`src/rtl/ka60_seq_ctrl.sv`:
```
// ka60_seq_ctrl: sequential controller for a 60x60-bit carry-less (GF(2)[x]) multiply.
// It uses one shared external HW x HW combinational Karatsuba core. The three
// sub-products are issued on consecutive cycles: upper halves, lower halves, then the
// XOR-folded halves. Each product is captured and the result is assembled by XOR only.
//
// Ports:
//   clk_i        rising-edge clock
//   rst_i        synchronous reset, active-high
//   in_valid_i   operand pair valid
//   in_ready_o   controller can accept operands (IDLE only)
//   a_i, b_i     operands, 2*HW bits (bit i = coefficient of x^i)
//   out_valid_o  result valid (DONE only)
//   out_ready_i  consumer accepts the result
//   o_o          carry-less product, 4*HW-1 bits; held until the next result
//   busy_o       high in any state other than IDLE
//   mul_a_o      core operand A, HW bits
//   mul_b_o      core operand B, HW bits
//   mul_p_i      core product, 2*HW-1 bits, combinational from mul_a_o/mul_b_o
module ka60_seq_ctrl #(
   parameter int unsigned HW = 30
) (
   input  logic              clk_i,
   input  logic              rst_i,
   input  logic              in_valid_i,
   output logic              in_ready_o,
   input  logic [2*HW-1:0]   a_i,
   input  logic [2*HW-1:0]   b_i,
   output logic              out_valid_o,
   input  logic              out_ready_i,
   output logic [4*HW-2:0]   o_o,
   output logic              busy_o,
   output logic [HW-1:0]     mul_a_o,
   output logic [HW-1:0]     mul_b_o,
   input  logic [2*HW-2:0]   mul_p_i
);

   typedef enum logic [2:0] {
      StIdle = 3'd0,
      StHi   = 3'd1,
      StLo   = 3'd2,
      StMid  = 3'd3,
      StDone = 3'd4
   } state_e;

   state_e            state_q, state_d;
   logic [2*HW-1:0]   a_q, a_d;
   logic [2*HW-1:0]   b_q, b_d;
   logic [2*HW-2:0]   t1_q, t1_d;
   logic [2*HW-2:0]   t0_q, t0_d;
   logic [4*HW-2:0]   o_q, o_d;
   logic [2*HW-2:0]   mid_sum;

   // Middle Karatsuba term: T2 ^ T1 ^ T0, valid while the core sees the folded halves.
   assign mid_sum = t0_q ^ t1_q ^ mul_p_i;

   always_ff @(posedge clk_i) begin
      if (rst_i) begin
         state_q <= StIdle;
         a_q     <= '0;
         b_q     <= '0;
         t1_q    <= '0;
         t0_q    <= '0;
         o_q     <= '0;
      end else begin
         state_q <= state_d;
         a_q     <= a_d;
         b_q     <= b_d;
         t1_q    <= t1_d;
         t0_q    <= t0_d;
         o_q     <= o_d;
      end
   end

   always_comb begin
      state_d = state_q;
      a_d     = a_q;
      b_d     = b_q;
      t1_d    = t1_q;
      t0_d    = t0_q;
      o_d     = o_q;
      mul_a_o = '0;
      mul_b_o = '0;
      case (state_q)
         StIdle: begin
            if (in_valid_i) begin
               a_d     = a_i;
               b_d     = b_i;
               state_d = StHi;
            end
         end
         StHi: begin
            mul_a_o = a_q[2*HW-1:HW];
            mul_b_o = b_q[2*HW-1:HW];
            t1_d    = mul_p_i;
            state_d = StLo;
         end
         StLo: begin
            mul_a_o = a_q[HW-1:0];
            mul_b_o = b_q[HW-1:0];
            t0_d    = mul_p_i;
            state_d = StMid;
         end
         StMid: begin
            mul_a_o = a_q[2*HW-1:HW] ^ a_q[HW-1:0];
            mul_b_o = b_q[2*HW-1:HW] ^ b_q[HW-1:0];
            o_d     = {t1_q, {(2*HW){1'b0}}}
                    ^ {{HW{1'b0}}, mid_sum, {HW{1'b0}}}
                    ^ {{(2*HW){1'b0}}, t0_q};
            state_d = StDone;
         end
         StDone: begin
            if (out_ready_i) begin
               state_d = StIdle;
            end
         end
         // Unused encodings fall back to IDLE; out_valid is low there.
         default: state_d = StIdle;
      endcase
   end

   assign in_ready_o  = (state_q == StIdle);
   assign out_valid_o = (state_q == StDone);
   assign busy_o      = (state_q != StIdle);
   assign o_o         = o_q;

endmodule

```
`config.mk`:
```
export PLATFORM = asap7
export DESIGN_NAME = ka60_seq_ctrl
export DESIGN_NICKNAME = d
export VERILOG_FILES = /design/src/rtl/ka60_seq_ctrl.sv
export SDC_FILE = /design/constraint.sdc
export NUM_CORES = 1
export LEC_CHECK = 0
export BUFFER_PORTS_ARGS = -buffer_cell BUFx4_ASAP7_75t_R
export CORE_MARGIN = 0.75
export CORE_UTILIZATION = 57
export CORNER = BC
export DETAILED_ROUTE_END_ITERATION = 7
export MAX_ROUTING_LAYER = M5
export PLACE_DENSITY_LB_ADDON = 0.25
export SKIP_CTS_REPAIR_TIMING = 1
export SYNTH_ARGS = -nofsm -noshare
export SYNTH_HDL_FRONTEND = slang
export SYNTH_SLANG_ARGS = --single-unit
```
`constraint.sdc`:
```
# times in ps, capacitances in fF
create_clock -name clk_i -period 235 [get_ports clk_i]
set_input_delay 11.75 -clock clk_i [delete_from_list [all_inputs] [get_ports clk_i]]
set_output_delay 11.75 -clock clk_i [all_outputs]
set_load 0.5 [all_outputs]
```
==> impl_metrics.ini, run 1 <==
[worst_hold_path]
min_path_type = in2reg

[synth]
syn_avg_cell_area_um2 = 0.135
synth_nets = 2145
syn-cell-area_um2 = 266
synthSimpleGateAreaFrac_pct = 12.9
synth_compound_area_share_pct = 26.5
synth_xor_area_share_pct = 8.94
yosys_warnings = 1
synth_comb_area_leader = compound AO/OA/AOI/OAI gates
synthAdderAreaFrac_pct = 0
ys_ff_latch = 360
yosysSeqAreaShare_pct = 39.5
synth_cells = 1962
netlist-cell-type-count = 27

[sta]
setup_viol = 83
rsz0062_at_grt = true
finalHoldWorstSlack_ps = -10.5
fin_worst_skew_ps = 8.33
max_freq_mhz = 3860
period_minus_slack_ps = 259
finalHoldViolations = 51
timing.final.crit_share_pct = 110
slew_violations = 0
max_slew_margin_pct = 35.5
worst_pin_slew_ps = 206
setup_ws_ps = -23.8

[clock_tree]
cts-buffers-inserted = 19
cts_root_buf = BUFx8
cts.sinks = 360
cts_tree = built
h-tree-depth = 1
cts_buffer_depth = 3
clkTransAtPathRegs_ps = 16
worstSkewPairLatency_ps = 71

[final_layout]
final_layout_size_suffix_gt1_share_pct = 59.7
multi_input_area_um2 = 129
fin_nets = 2892
antennaDiodeCount = 0
area_growth_pct = 29.5
design_area_um2 = 344
seq_area_um2 = 105
final_cells = 2879
fillers = 1888

[flow_run]
maxCapViolCount = 0

[critical_path]
critical_path_arrival_ps = 247
crit_required_ps = 223
end_kind = output port
crit_chain = BUFx6f, BUFx6f, OA21x2, BUFx4
slowest_stage = DFFHQNx3
ff2ff_setup_slack_ps = -9
crit_path_max_fanout = 40
critical_path_class = reg2out
cp-start-kind = flip-flop
path_buf_inv = 3
path_common_cell = BUFx6f
cp_top_family = buffers and inverters
max_stage_delay_ps = 52

[global_route]
grt_max_degree = 93
grt_pass1_vias = 17500
track_usage_pct = 17.3
overflow = 0
grt_first_pass_wirelength_um = 9350

[status]
violations = hold timing, setup timing
status = finished with violations

[routing]
routed_wl_um = 7050
drc = 0
firstDrtPassIters = 4
m2_length_um = 2420
viasPerCell = 7.57
wire_per_inst_um = 2.45
vias = 21800
wl_m4_um = 915
drtIter0Drc = 459
wl_m3_um = 3500
ant_nets = 0

[placement]
place.gp.congestion = 0.603
dp_hpwl_um = 4190
place_area_um2 = 297
port-buffer-count = 364
place_inst = 2348

[floorplanning]
initial_utilization_pct = 57.8
core_area_um2 = 460
die_h_um = 23.1
rows = 79
die_area_um2 = 533
die_width_um = 23.1
ios = 365

[power_and_ir_drop]
switching_share_pct = 27.1
combPwrFrac_pct = 30.1
seqPwrFrac_pct = 43.1
p_sw_w = 0.00176
ir_drop_mv = 12.3
p_per_area_mw_per_mm2 = 19000
intPower_w = 0.00475
p_clk_share_pct = 26.8
leakagePower_nw = 229
==> per-stage QoR <==
| step | utilization [%] | power (W) | setup TNS [ps] | setup WS, ps |
|---|---|---|---|---|
| after floorplan | - | 0.00424 | 0 | 62.9 |
| after global placement | 64.7 | 0.00455 | 0 | 29.3 |
| after detailed placement | 64.7 | 0.00457 | 0 | 26.9 |
| after CTS | 66.4 | 0.00624 | -2056 | -38.9 |
| after global routing | 74.8 | 0.00664 | -1207 | -26.2 |
| final | 74.8 | 0.00652 | -952 | -23.8 |
==> state kept, by name (all words and copies together), names as in the netlist <==
name	count
state_q	3
t0_q	59
b_q	60
a_q	60
o_o	119
t1_q	59
==> cells in the mapped netlist (all sizes together) <==
cell type	n	area share (%)
BUF	184	6.1
AND4	121	4.7
AOI21	1	0.044
OA21	61	2.3
DFFHQN	360	40
OR3	61	2.0
INV	362	6.0
OA211	299	13
NOR2	60	2.0
OR2	120	4.0
AND3	4	0.18
OR4	1	0.038
NAND2	2	0.088
AOI211	119	7.8
XNOR2	147	8.9
AO22	59	3.1
XOR2	1	0.060
==> cells in the final DEF, fill, tap and decap left out, types with 4 or more instances in the layout <==
master    instances
AND4x1          119
AO22x1           19
AO22x2           40
AOI211x1        119
BUFx12            4
BUFx12f           6
BUFx16f          16
BUFx2           482
BUFx3            30
BUFx4           340
BUFx4f            5
BUFx6f           50
DFFHQNx1        357
INVx1           359
INVx3             4
NOR2x1           59
OA211x2         299
OA21x2           61
OR2x2           120
OR3x1            59
XNOR2x2         147
==> final timing paths <==
path	endpoint	cells past startpoint	from
max	mul_b_o[17]	4	state_q[2]
min	a_q[45]	4	a_i[45]
max reg2reg	b_q[27]	7	state_q[1]
min reg2reg	o_o[6]	1	o_o[6]
==> worst min-delay path: cells and delay by family <==
family	cells	cell delay, ps
AO/OA/AOI/OAI	1	21
buffers and inverters	3	40
==> final cells by class <==
cell class / count / share of cell area [%]
timing repair buffer: 909 / 23.7
timing repair inverter: 1 / 0.0255
sequential: 360 / 30.6
inverter: 362 / 4.66
multi-input combinational: 1056 / 37.4
clock buffer: 29 / 2.20
tap: 158 / 1.34
clock inverter: 4 / 0.106
==> power groups by stage <==
stage	clock (W)	sequential, W	combinational [W]
after global routing	0.00180	0.00282	0.00202
after detailed placement	0	0.00288	0.00169
after floorplan	0	0.00286	0.00138
final	0.00175	0.00281	0.00196
after CTS	0.00174	0.00281	0.00169
after global placement	0	0.00288	0.00167
==> routing by layer <==
layer,vias up,share of wire [%],GRT usage (%)
M5,0,3.1,2.66
M4,255,13,5.10
M6,0,0,-
M7,-,0,-
M3,1773,50,26.2
M2,11600,34,31.2
M1,8169,-,-
==> cell families (layout without fill, tap and decap cells) <==
logic type      after synthesis  count (layout)
simple gates                369             369
buf+inv                     546            1305
xor+xnor                    148             148
compound gates              539             539
flops                       360             360
No activity file was read; power rests on OpenSTA's default activity.
==> run 2, diff against run 1 <==
Settings changed: PLACE_DENSITY_LB_ADDON 0.25 to 0.12.
==> run 2 against run 1 <==
Against the previous run: the run still ends with hold timing, setup timing unresolved; total power shrank 0.36%; maximum frequency rose by 1.1%; largest cell class unchanged; flip-flop and latch count unchanged; design area hardly changed; sequential share of layout area is essentially flat; clock power shrank 4%; global-route usage decreased by 0.19 points; sequential power hardly changed; clock skew is 0.78 ps lower; critical path depth unchanged; combinational power up 2%.
==> impl_metrics.ini, run 2 (synthesized netlist as in run 1, its figures left out) <==
[global_route]
grt_pass1_vias = 17600
grt_first_pass_wirelength_um = 9190
track_usage_pct = 17.1
overflow = 0
grt_max_degree = 182

[flow_run]
maxCapViolCount = 0

[final_layout]
multi_input_area_um2 = 129
antennaDiodeCount = 0
final_cells = 2872
final_cell_mix = BUFx2 (484), INVx1 (359), DFFHQNx1 (357), BUFx4 (336), OA211x2 (299)
layout_commonest_cell = BUFx2
fin_nets = 2885
seq_area_um2 = 105
fillers = 2076
final_layout_size_suffix_gt1_share_pct = 59.6
area_growth_pct = 29.5
largest_reg_flops = 119
postLayoutCoreUtil_pct = 74.8
design_area_um2 = 344

[power_and_ir_drop]
intPower_w = 0.00476
combPwrFrac_pct = 30.8
leakagePower_nw = 230
seqPwrFrac_pct = 43.3
p_per_area_mw_per_mm2 = 18900
switching_share_pct = 26.7
p_clk_share_pct = 25.9
p_sw_w = 0.00173
ir_drop_mv = 12.4

[routing]
viasPerCell = 7.33
wire_per_inst_um = 2.34
firstDrtPassIters = 4
ant_nets = 0
vias = 21000
routed_wl_um = 6710
drtIter0Drc = 515
drc = 0

[sta]
max_slew_margin_pct = 2.33
period_minus_slack_ps = 256
finalSetupTns_ps = -1120
setup_viol = 102
finalHoldWorstSlack_ps = -10.0
rsz0062_at_grt = true
slew_violations = 0
setup_ws_ps = -21.1
fin_worst_skew_ps = 7.55
worst_pin_slew_ps = 313
finalHoldViolations = 9
max_freq_mhz = 3900
timing.final.crit_share_pct = 109

[critical_path]
reg2reg_depth = 6
critical_path_class = reg2out
cp-start-kind = flip-flop
crit_required_ps = 223
critical_path_arrival_ps = 244
end_kind = output port
crit_path_max_fanout = 39

[clock_tree]
cts_buffer_depth = 3
clkTransAtPathRegs_ps = 14
cts.sinks = 360
cts_root_buf = BUFx8
worstSkewPairLatency_ps = 68
cts-buffers-inserted = 19
cts_tree = built
h-tree-depth = 1

[placement]
dp_hpwl_um = 4100
port-buffer-count = 364
place_area_um2 = 297
dp_worst_setup_slack_ps = 24.2
place_inst = 2344
place.gp.congestion = 0.597

[worst_hold_path]
worstHoldPathCells = 4
min_path_type = in2reg

[floorplanning]
die_h_um = 23.1
rows = 79
core_area_um2 = 460
initial_utilization_pct = 57.8
die_width_um = 23.1
die_area_um2 = 533
ios = 365

[status]
violations = hold timing, setup timing
status = finished with violations
[run 2: path summary, 6_finish.rpt]
kind               start           to  slack (ps)
max reg2reg   state_q[1]      a_q[48]         -18
min          mul_p_i[33]     t1_q[33]         -10
min reg2reg     o_o[114]     o_o[114]          41
max           state_q[0]  mul_b_o[18]         -21
[run 2: critical path, cell delays in order, from the launching register on]
cell,delay [ps]
DFFHQNx2,58
BUFx6f,25
OA211x2,37
OA21x2,18
BUFx4,18
[run 2: per-layer routing]
| metal | routed length [um] | track usage (%) | vias up |
|---|---|---|---|
| M1 | - | - | 8155 |
| M2 | 2400 | 30.6 | 11200 |
| M3 | 3340 | 26.4 | 1445 |
| M4 | 754 | 4.16 | 237 |
| M5 | 211 | 3.11 | 0 |
| M6 | 0 | - | 0 |
| M7 | 0 | - | - |
[run 2: area by class of cell]
| cell class | instances | share of cell area [%] |
|---|---|---|
| Clock buffer | 31 | 2.16 |
| Multi-Input combinational cell | 1056 | 37.4 |
| Tap cell | 158 | 1.34 |
| Inverter | 362 | 4.65 |
| Timing Repair Buffer | 903 | 23.9 |
| Sequential cell | 360 | 30.6 |
| Clock inverter | 2 | 0.0424 |
[run 2: power by group through the flow]
| stage | sequential (W) | clock (W) | combinational, W |
|---|---|---|---|
| 3_5_place_dp | 0.00288 | 0 | 0.00168 |
| 4_1_cts | 0.00281 | 0.00168 | 0.00169 |
| 6_report | 0.00281 | 0.00168 | 0.00200 |
| 3_3_place_gp | 0.00288 | 0 | 0.00167 |
| 2_1_floorplan | 0.00286 | 0 | 0.00138 |
| 5_1_grt | 0.00282 | 0.00174 | 0.00207 |
[run 2: stage by stage]
stage	hold WS, ps	power [W]
finish	-10.0	0.00649
detailed placement	37.6	0.00456
global route	-12.7	0.00663
global placement	37.4	0.00455
CTS	-36.2	0.00617
floorplan	19.9	0.00424
==> run 3, diff against run 2 <==
Settings changed: ABC_AREA set to 1, CORE_UTILIZATION 57 to 58.
==> run 3 against run 2 <==
Against the previous run: the flow still finishes with violations (hold timing, setup timing); sequential share of layout area decreased by 4.3 points; clock skew decreased by 1.1 ps; critical path depth unchanged; flip-flop and latch count unchanged; critical endpoint is now in_ready_o; largest cell class unchanged; highest routed layer unchanged.
==> impl_metrics.ini, run 3 <==
[status]
status = finished with violations
violations = hold timing, setup timing

[global_route]
overflow = 0
track_usage_pct = 17.0
grt_first_pass_wirelength_um = 10100
grt_pass1_vias = 19700
grt_max_degree = 60

[floorplanning]
ios = 365
die_width_um = 24.3
initial_utilization_pct = 58.4
core_area_um2 = 516
die_area_um2 = 589
rows = 84
die_h_um = 24.3

[sta]
rsz0062_at_grt = true
worst_pin_slew_ps = 169
finalHoldViolations = 104
slew_violations = 0
fin_worst_skew_ps = 6.40
period_minus_slack_ps = 261
max_slew_margin_pct = 47.2
finalSetupTns_ps = -1005
setup_ws_ps = -25.7
finalHoldWorstSlack_ps = -35.7
setup_viol = 66
max_freq_mhz = 3840
timing.final.crit_share_pct = 111

[routing]
viasPerCell = 7.12
drtIter0Drc = 349
wire_per_inst_um = 2.27
m2_length_um = 2630
top_layer = M5
vias = 24400
wl_m4_um = 825
firstDrtPassIters = 6
ant_nets = 0
drc = 0
wl_m3_um = 4100
routed_wl_um = 7790

[final_layout]
layout_commonest_cell = BUFx2
final_layout_size_suffix_gt1_share_pct = 41.9
antennaDiodeCount = 0
largest_reg_flops = 119
fillers = 2123
fin_nets = 3431
area_growth_pct = 33.1
final_cell_mix = BUFx2 (576), AOI21x1 (406), DFFHQNx1 (357), BUFx4 (341), INVx1 (293)
postLayoutCoreUtil_pct = 77.7

[synth]
syn-cell-area_um2 = 301
async_flop_share_pct = 0
synth_cells = 2337
synth_top_area_share_pct = 34.9
ys_ff_latch = 360
yosys_warnings = 1
ys.flop_type = DFFHQNx1
ys_top_cells_by_area = DFFHQNx1 (35%), AOI21x1 (16%), OAI21x1 (9.8%), NOR2x1 (6.8%), NAND3x1 (6.5%)
post-synth-top-area-cell = DFFHQNx1
synth_most_common_cell = AOI21x1
syn_avg_cell_area_um2 = 0.129
synth_commonest_cells = AOI21x1 (406), DFFHQNx1 (360), INVx1 (295)
yosysSeqAreaShare_pct = 34.9
synth_nets = 2520
netlist-cell-type-count = 27

[clock_tree]
cts.sinks = 360
cts_tree = built
cts_buffer_depth = 3
worstSkewPairLatency_ps = 68
clkTransAtPathRegs_ps = 16
h-tree-depth = 1
cts-buffers-inserted = 20
cts_root_buf = BUFx8

[critical_path]
crit_required_ps = 223
regToRegEndpoint = a_q[49]
crit_path_max_fanout = 23
ff2ff_setup_slack_ps = -5
critical_path_class = reg2out
reg2reg_depth = 8
critical_path_arrival_ps = 249
end_kind = output port
crit-reg2reg-launch = state_q[1]
cp-start-kind = flip-flop

[worst_hold_path]
whs_endpoint = a_q[13]
worstHoldPathCells = 3
min_path_type = in2reg
min_from = a_i[13]

[power_and_ir_drop]
leakagePower_nw = 269
ir_drop_mv = 7.34
p_per_area_mw_per_mm2 = 17200

[placement]
port-buffer-count = 364
dp_hpwl_um = 4620
place.gp.congestion = 0.616

[flow_run]
maxCapViolCount = 0
[run 3: worst max-delay path by stage]
stage	start	to	slack, ps
after global placement	state_q[1]	a_q[21]	28
final	state_q[1]	in_ready_o	-26
after CTS	state_q[1]	in_ready_o	-48
after floorplan	state_q[1]	o_o[80]	69
after detailed placement	state_q[1]	a_q[51]	25
after global routing	state_q[1]	mul_a_o[21]	-36
[run 3: worst max-delay path, stage by stage (launching register included)]
cell and delay, ps:
DFFHQNx3 62, INVx4 20, NOR2x2 21, BUFx10 28, BUFx4 31
[run 3: final cells by class]
class	count	area, um2	area share (%)
Multi-Input combinational cell	1501	173	43.2
Inverter	298	13.2	3.30
Clock buffer	29	7.89	1.97
Timing Repair Buffer	1067	95.6	23.9
Sequential cell	360	105	26.2
Tap cell	168	4.90	1.22
Clock inverter	7	0.846	0.211
[run 3: metrics by stage]
stage | setup slack [ps] | hold WS [ps] | std cells | instance area (um2) | power (W)
floorplan | 68.5 | 16.6 | 2337 | 301 | 0.00422
global placement | 28.2 | 36.5 | 2771 | 339 | 0.00462
detailed placement | 24.9 | 36.8 | 2771 | 339 | 0.00464
CTS | -48.0 | -41.7 | 2807 | 347 | 0.00640
global route | -36.1 | -36.2 | 3430 | 400 | 0.00703
finish | -25.7 | -35.7 | 3430 | 400 | 0.00689
[run 3: metal layers]
layer / vias up / track usage [%]
M7: - / -
M6: 0 / -
M5: 0 / 2.58
M4: 259 / 3.01
M3: 1694 / 27.2
M2: 13100 / 30.4
M1: 9339 / -
[run 3: kinds of logic after synthesis]
logic type	share of synthesized area [%]
compound gates	30.9
xor+xnor	6.29
simple gates	18.8
buf+inv	9.09
flops	34.9
[run 3: report_power, final]
group	switching [W]	internal [W]	leakage (nW)	total, W
registers	0.000151	0.00259	59.1	0.00274
clock network	0.000868	0.000966	8.30	0.00183
logic	0.00123	0.00108	201	0.00231
total	0.00224	0.00464	269	0.00689
